<file path="src/rtl/uart_word_rx.sv">
// uart_word_rx: 8N1 UART receiver that packs each pair of bytes into one 12-bit FIFO word.
// The low byte arrives first; only the lower nibble of the high byte is kept (bits [11:8]).
module uart_word_rx #(
  parameter int CLKS_PER_BIT = 868,
  parameter int TIMEOUT_BITS = 64
) (
  input  logic        clk,
  input  logic        rst,
  input  logic        rx,
  output logic        data_write,
  output logic [11:0] data_in,
  output logic        frame_err
);

  localparam int CW        = $clog2(CLKS_PER_BIT);
  localparam int TO_CYCLES = TIMEOUT_BITS * CLKS_PER_BIT;
  localparam int TW        = $clog2(TO_CYCLES + 1);
  localparam logic [CW-1:0] HALF_LAST = CW'(CLKS_PER_BIT / 2 - 1);
  localparam logic [CW-1:0] BIT_LAST  = CW'(CLKS_PER_BIT - 1);
  localparam logic [TW-1:0] TO_LAST   = TW'(TO_CYCLES);

  typedef enum logic [2:0] {
    S_IDLE      = 3'd0,
    S_START     = 3'd1,
    S_DATA      = 3'd2,
    S_STOP      = 3'd3,
    S_WAIT_HIGH = 3'd4
  } state_t;

  state_t        r_state;
  state_t        w_next_state;
  logic          r_sync1;
  logic          r_sync2;
  logic          w_rx_s;
  logic [CW-1:0] r_bit_cnt;
  logic [2:0]    r_bit_idx;
  logic [7:0]    r_shift;
  logic [7:0]    r_lo;
  logic          r_phase;
  logic [TW-1:0] r_to_cnt;
  logic [1:0]    r_fill;
  logic          r_armed;
  logic          r_data_write;
  logic          r_frame_err;
  logic [11:0]   r_data_in;
  logic          w_sample_bit;
  logic          w_accept;
  logic          w_bad_stop;
  logic          w_start;
  logic          w_timeout;

  assign w_rx_s = r_sync2;

  always_ff @(posedge clk or posedge rst) begin
    if (rst) begin
      r_sync1 <= 1'b1;
      r_sync2 <= 1'b1;
    end else begin
      r_sync1 <= rx;
      r_sync2 <= r_sync1;
    end
  end

  // The synchronizer resets high, so a line held low across reset would look like a
  // fresh falling edge; starts are ignored until the real line has been seen high.
  always_ff @(posedge clk or posedge rst) begin
    if (rst) begin
      r_fill  <= 2'd0;
      r_armed <= 1'b0;
    end else begin
      if (r_fill != 2'd2) begin
        r_fill <= r_fill + 2'd1;
      end else begin
        r_fill <= r_fill;
      end
      if (r_fill == 2'd2 && w_rx_s) begin
        r_armed <= 1'b1;
      end else begin
        r_armed <= r_armed;
      end
    end
  end

  always_ff @(posedge clk or posedge rst) begin
    if (rst) begin
      r_state <= S_IDLE;
    end else begin
      r_state <= w_next_state;
    end
  end

  always_comb begin
    w_next_state = r_state;
    w_sample_bit = 1'b0;
    w_accept     = 1'b0;
    w_bad_stop   = 1'b0;
    w_start      = 1'b0;
    case (r_state)
      S_IDLE: begin
        if (r_armed && !w_rx_s) begin
          w_start      = 1'b1;
          w_next_state = S_START;
        end else begin
          w_next_state = S_IDLE;
        end
      end
      S_START: begin
        if (r_bit_cnt == HALF_LAST) begin
          if (!w_rx_s) begin
            w_next_state = S_DATA;
          end else begin
            w_next_state = S_IDLE;
          end
        end else begin
          w_next_state = S_START;
        end
      end
      S_DATA: begin
        if (r_bit_cnt == BIT_LAST) begin
          w_sample_bit = 1'b1;
          if (r_bit_idx == 3'd7) begin
            w_next_state = S_STOP;
          end else begin
            w_next_state = S_DATA;
          end
        end else begin
          w_next_state = S_DATA;
        end
      end
      S_STOP: begin
        if (r_bit_cnt == BIT_LAST) begin
          if (w_rx_s) begin
            w_accept     = 1'b1;
            w_next_state = S_IDLE;
          end else begin
            w_bad_stop   = 1'b1;
            w_next_state = S_WAIT_HIGH;
          end
        end else begin
          w_next_state = S_STOP;
        end
      end
      S_WAIT_HIGH: begin
        if (w_rx_s) begin
          w_next_state = S_IDLE;
        end else begin
          w_next_state = S_WAIT_HIGH;
        end
      end
      default: begin
        w_next_state = S_IDLE;
      end
    endcase
  end

  // A start bit seen in the expiry cycle wins, keeping the pending low byte.
  assign w_timeout = (r_state == S_IDLE) && r_phase && (r_to_cnt == TO_LAST) && !w_start;

  always_ff @(posedge clk or posedge rst) begin
    if (rst) begin
      r_bit_cnt <= {CW{1'b0}};
    end else if ((w_next_state != r_state) || (r_state == S_IDLE) || (r_state == S_WAIT_HIGH)) begin
      r_bit_cnt <= {CW{1'b0}};
    end else if (r_bit_cnt == BIT_LAST) begin
      r_bit_cnt <= {CW{1'b0}};
    end else begin
      r_bit_cnt <= r_bit_cnt + CW'(1);
    end
  end

  always_ff @(posedge clk or posedge rst) begin
    if (rst) begin
      r_bit_idx <= 3'd0;
      r_shift   <= 8'h00;
    end else if (w_sample_bit) begin
      r_bit_idx <= r_bit_idx + 3'd1;
      r_shift   <= {w_rx_s, r_shift[7:1]};
    end else if (r_state != S_DATA) begin
      r_bit_idx <= 3'd0;
    end else begin
      r_bit_idx <= r_bit_idx;
    end
  end

  always_ff @(posedge clk or posedge rst) begin
    if (rst) begin
      r_to_cnt <= {TW{1'b0}};
    end else if ((r_state == S_IDLE) && r_phase && !w_start && !w_timeout) begin
      r_to_cnt <= r_to_cnt + TW'(1);
    end else begin
      r_to_cnt <= {TW{1'b0}};
    end
  end

  always_ff @(posedge clk or posedge rst) begin
    if (rst) begin
      r_phase      <= 1'b0;
      r_lo         <= 8'h00;
      r_data_in    <= 12'h000;
      r_data_write <= 1'b0;
      r_frame_err  <= 1'b0;
    end else begin
      r_data_write <= 1'b0;
      r_frame_err  <= 1'b0;
      if (w_accept) begin
        if (r_phase) begin
          r_data_in    <= {r_shift[3:0], r_lo};
          r_data_write <= 1'b1;
          r_phase      <= 1'b0;
        end else begin
          r_lo    <= r_shift;
          r_phase <= 1'b1;
        end
      end else if (w_bad_stop) begin
        r_frame_err <= 1'b1;
        r_phase     <= 1'b0;
      end else if (w_timeout) begin
        r_phase <= 1'b0;
        r_lo    <= 8'h00;
      end else begin
        r_phase <= r_phase;
      end
    end
  end

  assign data_write = r_data_write;
  assign data_in    = r_data_in;
  assign frame_err  = r_frame_err;

endmodule

</file>
<file path="config.mk">
export PLATFORM = asap7
export DESIGN_NAME = uart_word_rx
export DESIGN_NICKNAME = d
export VERILOG_FILES = /design/src/rtl/uart_word_rx.sv
export SDC_FILE = /design/constraint.sdc
export NUM_CORES = 1
export LEC_CHECK = 0
export ABC_AREA = 1
export BUFFER_PORTS_ARGS = -buffer_cell BUFx2_ASAP7_75t_R
export CAP_MARGIN = 5
export CORE_MARGIN = 3
export CORE_UTILIZATION = 54
export CORNER = BC
export CTS_BUF_LIST = BUFx16f_ASAP7_75t_R
export DETAILED_ROUTE_END_ITERATION = 12
export PLACE_DENSITY_LB_ADDON = 0.08
export SLEW_MARGIN = 30
export SYNTH_ARGS = -nofsm -noshare
export SYNTH_HDL_FRONTEND = slang
export SYNTH_SLANG_ARGS = --single-unit
</file>
<file path="constraint.sdc">
# times in ps, capacitances in fF
create_clock -name clk -period 190 [get_ports clk]
set_clock_uncertainty 5 [all_clocks]
set_input_delay 19 -clock clk [delete_from_list [all_inputs] [get_ports clk]]
set_output_delay 19 -clock clk [all_outputs]
set_load 2 [all_outputs]
</file>
---- Yosys cells after proc, flatten, opt, wreduce, memory -nomap -nowiden ----
Cells that the tools add are included.
word-level totals
  flip-flop bits (word level) ............. 68
  input bits .............................. 3
  output and inout bits ................... 14
operators by class
  $add $sub $neg .......................... 4
  equality and inequality tests ........... 14
  mux-type cells .......................... 35
  reduce and logical (&&, ||, !) cells .... 18
operator list
  cell                   count
  $mux 8                 4
  $mux 1                 20
  $mux 10                2
  $mux 3                 6
  $add 16x1->16 const B  1
  $eq 16x16->1 const B   1
  $mux 16                1
  $pmux 3 s5             1
  $add 10x1->10 const B  1
  $eq 10x10->1 const B   1
  $eq 10x9->1 const B    1
  $logic_and 1x1->1      7
  $eq 3x2->1 const B     2
  $eq 3x3->1 const B     2
  $ne 2x2->1 const B     3
  $reduce_bool 2->1      2
  $add 3x1->3 const B    1
  $eq 3x1->1 const B     1
  $logic_not 1->1        3
  $logic_not 3->1        1
  $ne 3x2->1 const B     1
  $ne 3x3->1             1
  $reduce_and 3->1       1
  $reduce_bool 3->1      1
  other kinds (5)        6

---- Longest topological paths before layout ----
Gate-level depths: netlist (run 1).
  word-level depth ........................ 9
  depth in mapped cells ................... 11

---- Worst setup path before layout (run 1) ----
Ideal clock, no wire load.
  kind .................................... flip-flop to flip-flop
  start ................................... reg r_bit_cnt[4]
  end ..................................... reg r_bit_cnt[0]
  data arrival time ....................... 192.4 ps
  required time ........................... 169.8 ps
  path slack .............................. -22.6 ps
  cell stages (with the launch flop) ...... 11
  path buffers ............................ 0
  cell sequence ........................... DFFASRHQNx1 AND2x2 NAND2x1 NOR2x1 NAND2x2 NOR2x1 AOI21x1 NAND2x1 NOR2x1 NAND2x2 NOR2x1
on the way
  word-level cells in the longest chain between the ends .. 7
RTL lines
  element                                             RTL line       RTL
  start: declaration                                  35             logic [CW-1:0] r_bit_cnt;
  start signal: assignment                            161            r_bit_cnt <= {CW{1'b0}};
  start signal: assignment                            163            r_bit_cnt <= {CW{1'b0}};
  start signal: assignment                            165            r_bit_cnt <= {CW{1'b0}};
  $eq 10x10->1 / $eq 10x9->1 (equally long branches)  --
  $mux 3, on equally long branches                    131, 108, 119
  $pmux 3 s5                                          98             case (r_state)
  $ne 3x3->1                                          162            end else if ((w_next_state != r_state) || (r_state == S_IDLE) || (r_state == S_WAIT_HIGH)) begin
  $logic_or 1x1->1 (2 in a row)                       162
  $mux 10 (*)                                         162
Mark *: on every way between the ends. The rest lies on a longest branch, timed or not.
A chain may end at the register's enable or synchronous reset.

---- Final worst setup path (run 1) ----
  start ................................... reg r_bit_cnt[9]
  end ..................................... reg r_lo[6]
on the way
  word-level cells in the longest chain between the ends .. 5
RTL lines
  element                                                                  RTL line  RTL
  $eq 10x10->1 (*)                                                         131       if (r_bit_cnt == BIT_LAST) begin
  $mux 1                                                                   131
  $mux 1                                                                   98
  $ne 2x2->1 (no source line) / $reduce_bool 2->1 (equally long branches)  --
  $reduce_and 3->1 (no source line)                                        --
  end signal: assignment                                                   211       r_lo <= r_shift;
  end: declaration                                                         38        logic [7:0] r_lo;
Marks and branches as above.

==> results.py, run 1 <==
metrics = {
    "place": {
        "place_congestion": 0.537,
        "dp_slack_ps": -16.7,
        "io_buffer_count": 16,
        "placed_cell_area_um2": 61.3,
        "dpl.hpwl_um": 639,
        "dpl.cell_count": 551,
    },
    "die": {
        "initial_core_util_pct": 57.0,
        "die_area_um2": 244,
        "die_h_um": 15.6,
        "io_pins": 17,
        "die_w_um": 15.6,
        "row_count": 34,
        "core_um2": 87.7,
    },
    "sta": {
        "max_slew.worst_pin.slew_ps": 86.2,
        "rsz0062_at_grt": "true",
        "slew_viol_final": 0,
        "worst_slack_ps": -15.8,
        "hold_ws_ps": 5.71,
        "period_minus_slack_ps": 206,
        "setup_viol": 48,
        "period_share_pct": 108,
        "final_hold_viol_count": 0,
        "max_freq_mhz": 4860,
        "relSlewSlack_pct": 73.1,
    },
    "drt": {
        "dr.pass1.iters": 2,
        "ant_nets": 0,
        "drcViolationCount": 0,
        "dr_wl_m4_um": 51,
        "m2Wirelength_um": 362,
        "viasPerCell": 5.81,
        "wl_m3_um": 446,
        "routed_wl_um": 870,
        "drtIter0Drc": 54,
        "wire_per_inst_um": 1.47,
        "detailroute.via_count": 3435,
    },
    "run": {
        "max-cap-violations": 0,
    },
    "cells_and_area": {
        "fin_nets": 521,
        "fin_area_um2": 67.6,
        "diodes": 0,
        "area_growth_pct": 35.1,
        "stdcell_count": 591,
        "n_fill_cell": 443,
        "layout-drive-gt1-share_pct": 31.4,
    },
    "synth": {
        "synthArstFlopShare_pct": 100,
        "synthTopCellsByArea": "DFFASRHQNx1 52%, NOR2x1 8.6%, NAND2x1 5.4%",
        "synthFlopType": "DFFASRHQNx1",
        "synth_cell_types": 28,
        "synth_top_area_cell": "DFFASRHQNx1",
        "synth_seq_cells": 68,
        "yosysWarnings": 1,
        "syn_inst": 344,
        "synth_common_cells": "68 x DFFASRHQNx1, 59 x INVx1, 49 x NOR2x1",
        "seq_area_frac_synth_pct": 51.6,
        "synth_top_area_share_pct": 51.6,
        "synth_area_per_cell_um2": 0.145,
        "synth_area_um2": 50.0,
        "synth.most_common_cell": "DFFASRHQNx1",
    },
    "clocking": {
        "h-tree-depth": 3,
        "clock_latency_ps": 37,
        "numCtsBuffers": 9,
        "root_buffer": "BUFx16f",
        "cts_tree": "built",
        "ctsLongestPathBuffers": 2,
        "cts.reportedPaths.clkPinSlew_ps": 9,
        "cts.sinks": 68,
    },
    "pwr": {
        "finalPower_mw": 1.25,
        "powerDensity_mw_per_mm2": 18500,
        "peakVddDrop_v": 0.00946,
        "leakagePower_nw": 39.2,
    },
    "critical_path": {
        "start_kind": "flop",
        "cp_max_fo": 8,
        "critical_path_arrival_ps": 222,
        "crit_path_end_kind": "flop",
        "crit_required_ps": 206,
        "criticalPathCategory": "flop to flop",
    },
    "status": {
        "status": "finished, violations left",
        "violations": "negative setup slack",
    },
    "worst_hold_path": {
        "hold_path.class": "input pin to asynchronous set/reset pin",
    },
    "global_routing": {
        "overflow": 0,
        "grt_pass1_wl_um": 1460,
        "grt_max_degree": 24,
        "track_usage_pct": 4.37,
        "grt_pass1_vias": 3289,
    },
}
-- cell usage in the layout (no fill, tap or decap), types with 3 or more instances in the layout --
master       instances
AND3x2               4
OA21x2               3
OR4x1               10
TIEHIx1             68
DFFASRHQNx1         68
NAND3x1              7
OAI21x1             19
INVx3                4
AO21x1              28
BUFx6f               6
BUFx16f              9
NOR3x1               3
AND4x1               3
BUFx3               74
INVx1               52
AOI21x1              6
NOR2x2               5
NAND2x1             29
AND3x1              15
INVx2               10
BUFx2               20
NAND2x2              6
AND2x2               7
XOR2x2               4
NOR2x1              46
-- logic make-up (layout without fill, tap and decap cells) --
kind of cell / count (synthesis) / after routing / synth area share [%]
flops: 68 / 68 / 51.6
xor+xnor: 6 / 6 / 1.92
compound gates: 60 / 60 / 12.5
simple gates: 142 / 143 / 27.5
other cells: 1 / 68 / 0.0875
buf+inv: 67 / 178 / 6.45
-- critical path, stage by stage (launching register included) --
cell         delay (ps)
DFFASRHQNx1          49
INVx1                13
NAND2x1               8
NOR2x1               11
NAND2x2              14
OR4x2                43
NAND2x2              13
NOR2x2               18
OAI21x1              12
-- repair_timing --
item	in CTS	in global routing
endpoints found under the setup margin	54	56
hold endpoints to repair	19	0
setup buffers	8	10
hold buffers	4	0
gates cloned	1	2
gates resized for setup	5	19
pin swaps	22	19
-- through the flow --
step / utilization (%) / setup TNS [ps]
after global routing: 77.0 / -809
final: 77.0 / -540
after detailed placement: 69.8 / -468
after global placement: 69.8 / -410
after CTS: 75.2 / -438
after floorplan: - / -477
-- path summary, 6_finish.rpt --
| path | start | slack, ps | endpoint | depth (start not counted) |
|---|---|---|---|---|
| worst max register to register | r_bit_cnt[9] | -16 | r_lo[6] | 8 |
| worst min-delay path | rst | 6 | data_in[11] | 3 |
| worst max-delay path | r_bit_cnt[9] | -16 | r_lo[6] | 8 |
| worst min register to register | r_sync1 | 28 | r_sync2 | 1 |
| min in group clk | rx | 14 | r_sync1 | 4 |
| max in group asynchronous | rst | 119 | r_bit_cnt[1] | 4 |
-- registers in the layout, indices dropped and copies added (netlist names), 2 cells and up --
name / cells
r_bit_cnt: 10
r_lo: 8
r_to_cnt: 16
r_state: 3
r_bit_idx: 3
data_in: 12
r_shift: 8
r_fill: 2
-- metal layers --
layer	up-vias	share of wire [%]	track usage, %
M2	1922	42	9.96
M4	15	5.9	1.09
M1	1373	-	-
M6	0	0	0
M3	125	51	8.96
M5	0	1.1	1.12
M7	-	0	0
-- final cells by class --
cell class	count	area, um2	area share, %
clock buffers	9	2.89	4.27
clock inverters	7	0.525	0.777
inverters	62	2.90	4.29
multi-input cells	209	21.7	32.1
flip-flops and latches	68	25.8	38.2
well taps	68	1.98	2.93
tie cells	68	2.97	4.40
repair buffers	100	8.81	13.0
-- power by group --
part | internal [mW] | switching, mW
logic | 0.0934 | 0.103
registers | 0.336 | 0.0134
clock network | 0.446 | 0.254
total | 0.876 | 0.371
Note: power is estimated with default switching activity, not from simulation.
==> inputs of run 2 (changes only) <==
PLACE_DENSITY = 0.76   (was unset)
PLACE_DENSITY_LB_ADDON = unset   (was 0.08)
==> run 2 against run 1 <==
Compared with the run above:
- fmax increased by 0.21%
- highest routed layer unchanged
- wire length decreased by 1.1%
- the run still ends with negative setup slack unresolved
- critical path depth increased by 2
==> results.py, run 2 (synthesis results as in run 1) <==
metrics = {
    "status": {
        "status": "finished, violations left",
        "violations": "negative setup slack",
    },
    "sta": {
        "rsz0062_at_grt": "true",
        "final_hold_viol_count": 0,
        "period_minus_slack_ps": 205,
        "slew_viol_final": 0,
        "tns_ps": -450,
        "max_slew.worst_pin.slew_ps": 80.0,
        "period_share_pct": 108,
        "max_freq_mhz": 4870,
        "relSlewSlack_pct": 75.0,
        "worst_slack_ps": -15.4,
        "setup_viol": 43,
    },
    "cells_and_area": {
        "layout_common_cells": "68 x DFFASRHQNx1, 68 x TIEHIx1, 65 x BUFx3",
        "fin_nets": 516,
        "fin_area_um2": 67.3,
        "diodes": 0,
        "post-route-util_pct": 76.7,
        "largest_register_ffs": 16,
        "layout-drive-gt1-share_pct": 29.9,
        "regArea_um2": 25.8,
        "area_growth_pct": 34.6,
        "multi_input_area_um2": 21.7,
        "regMostFlops": "r_to_cnt",
        "n_fill_cell": 410,
    },
    "pwr": {
        "peakVddDrop_v": 0.00785,
        "leakagePower_nw": 38.8,
        "finalPower_mw": 1.24,
        "powerDensity_mw_per_mm2": 18400,
    },
    "drt": {
        "detailroute.via_count": 3424,
        "dr.pass1.iters": 4,
        "drcViolationCount": 0,
        "routed_wl_um": 860,
        "m2Wirelength_um": 336,
        "drtIter0Drc": 86,
        "wire_per_inst_um": 1.47,
        "viasPerCell": 5.84,
        "dr_wl_m4_um": 59,
        "ant_nets": 0,
        "wl_m3_um": 453,
    },
    "clocking": {
        "cts.reportedPaths.clkPinSlew_ps": 9,
        "clock_latency_ps": 37,
        "ctsLongestPathBuffers": 2,
        "root_buffer": "BUFx16f",
        "cts_tree": "built",
        "h-tree-depth": 3,
        "cts.sinks": 68,
        "numCtsBuffers": 9,
    },
    "global_routing": {
        "grt_max_degree": 28,
        "grt_pass1_wl_um": 1460,
        "track_usage_pct": 4.37,
        "overflow": 0,
        "grt_pass1_vias": 3197,
    },
    "die": {
        "die_h_um": 15.6,
        "die_w_um": 15.6,
        "die_area_um2": 244,
        "row_count": 34,
        "core_um2": 87.7,
        "initial_core_util_pct": 57.0,
        "io_pins": 17,
    },
    "critical_path": {
        "crit_top_cell": "NOR2x1",
        "crit_path_end_kind": "flop",
        "slowest_delay_ps": 44,
        "crit_chain": "AND2x2, NAND2x1, NOR2x1, NAND2x2, NOR2x2, AOI21x1, NAND2x1, NOR2x1, NAND2x2, NOR2x1",
        "critPathSlowestCell": "DFFASRHQNx1",
        "start_kind": "flop",
        "criticalPathCategory": "flop to flop",
        "crit_required_ps": 206,
        "crit_buf_inv": 0,
        "cp_max_fo": 7,
        "critical_path_arrival_ps": 221,
        "path_delay_family": "simple AND/OR/NAND/NOR gates",
    },
    "place": {
        "dpl.hpwl_um": 633,
        "io_buffer_count": 16,
        "placed_cell_area_um2": 61.4,
        "place_congestion": 0.542,
    },
    "worst_hold_path": {
        "hold_path.class": "input pin to asynchronous set/reset pin",
    },
    "run": {
        "max-cap-violations": 0,
    },
}
==> run 2: cell types whose count changed in the layout (fill, tap and decap cells not counted), sizes merged <==
cell / delta
BUF: -5
==> run 2: where the power goes <==
part	internal, mW	switching (mW)
registers	0.336	0.0142
logic	0.0855	0.0988
clock network	0.448	0.256
==> run 2: tightest hold or removal path: stages <==
cell and delay, ps:
BUFx2 10, BUFx2 13, INVx2 23
==> run 2: final timing paths <==
| path | slack (ps) | startpoint | cells past startpoint | endpoint |
|---|---|---|---|---|
| worst max-delay path | -15 | r_bit_cnt[4] | 10 | r_bit_cnt[2] |
| worst min-delay path | 4 | rst | 3 | r_phase |
| worst max register to register | -15 | r_bit_cnt[4] | 10 | r_bit_cnt[2] |
| worst min register to register | 26 | r_sync1 | 1 | r_sync2 |
| max in group asynchronous | 120 | rst | 4 | r_bit_cnt[7] |
| min in group clk | 13 | rx | 4 | r_sync1 |
==> run 2: cell type report <==
cell class | instances | share of cell area [%]
Sequential cell | 68 | 38.3
Multi-Input combinational cell | 209 | 32.3
Tap cell | 68 | 2.95
Tie cell | 68 | 4.42
Inverter | 62 | 4.25
Clock inverter | 7 | 0.802
Timing Repair Buffer | 95 | 12.7
Clock buffer | 9 | 4.29
==> run 2: per-layer routing <==
metal / track usage [%] / share of wire, % / vias to the layer above
M7: 0 / 0 / -
M4: 1.37 / 6.9 / 19
M1: - / - / 1364
M2: 9.74 / 39 / 1902
M6: 0 / 0 / 0
M5: 0.778 / 1.3 / 0
M3: 9.19 / 53 / 139
==> run 2: timing repair <==
item                                   CTS  global route
setup endpoints to repair               45            47
pin swaps                               25            27
cloned                                   2             0
endpoints found under the hold margin   18             0
setup buffers                            7             7
resized for setup                        8             8
hold buffers                             4             0
==> run 2: through the flow <==
step | setup WS [ps] | hold slack (ps) | std cells
after floorplan | -16.5 | 4.03 | 411
after CTS | -13.8 | 3.80 | 579
after global placement | -13.3 | 15.5 | 550
after detailed placement | -15.5 | 15.5 | 550
after global routing | -22.0 | 3.34 | 586
final | -15.4 | 3.51 | 586
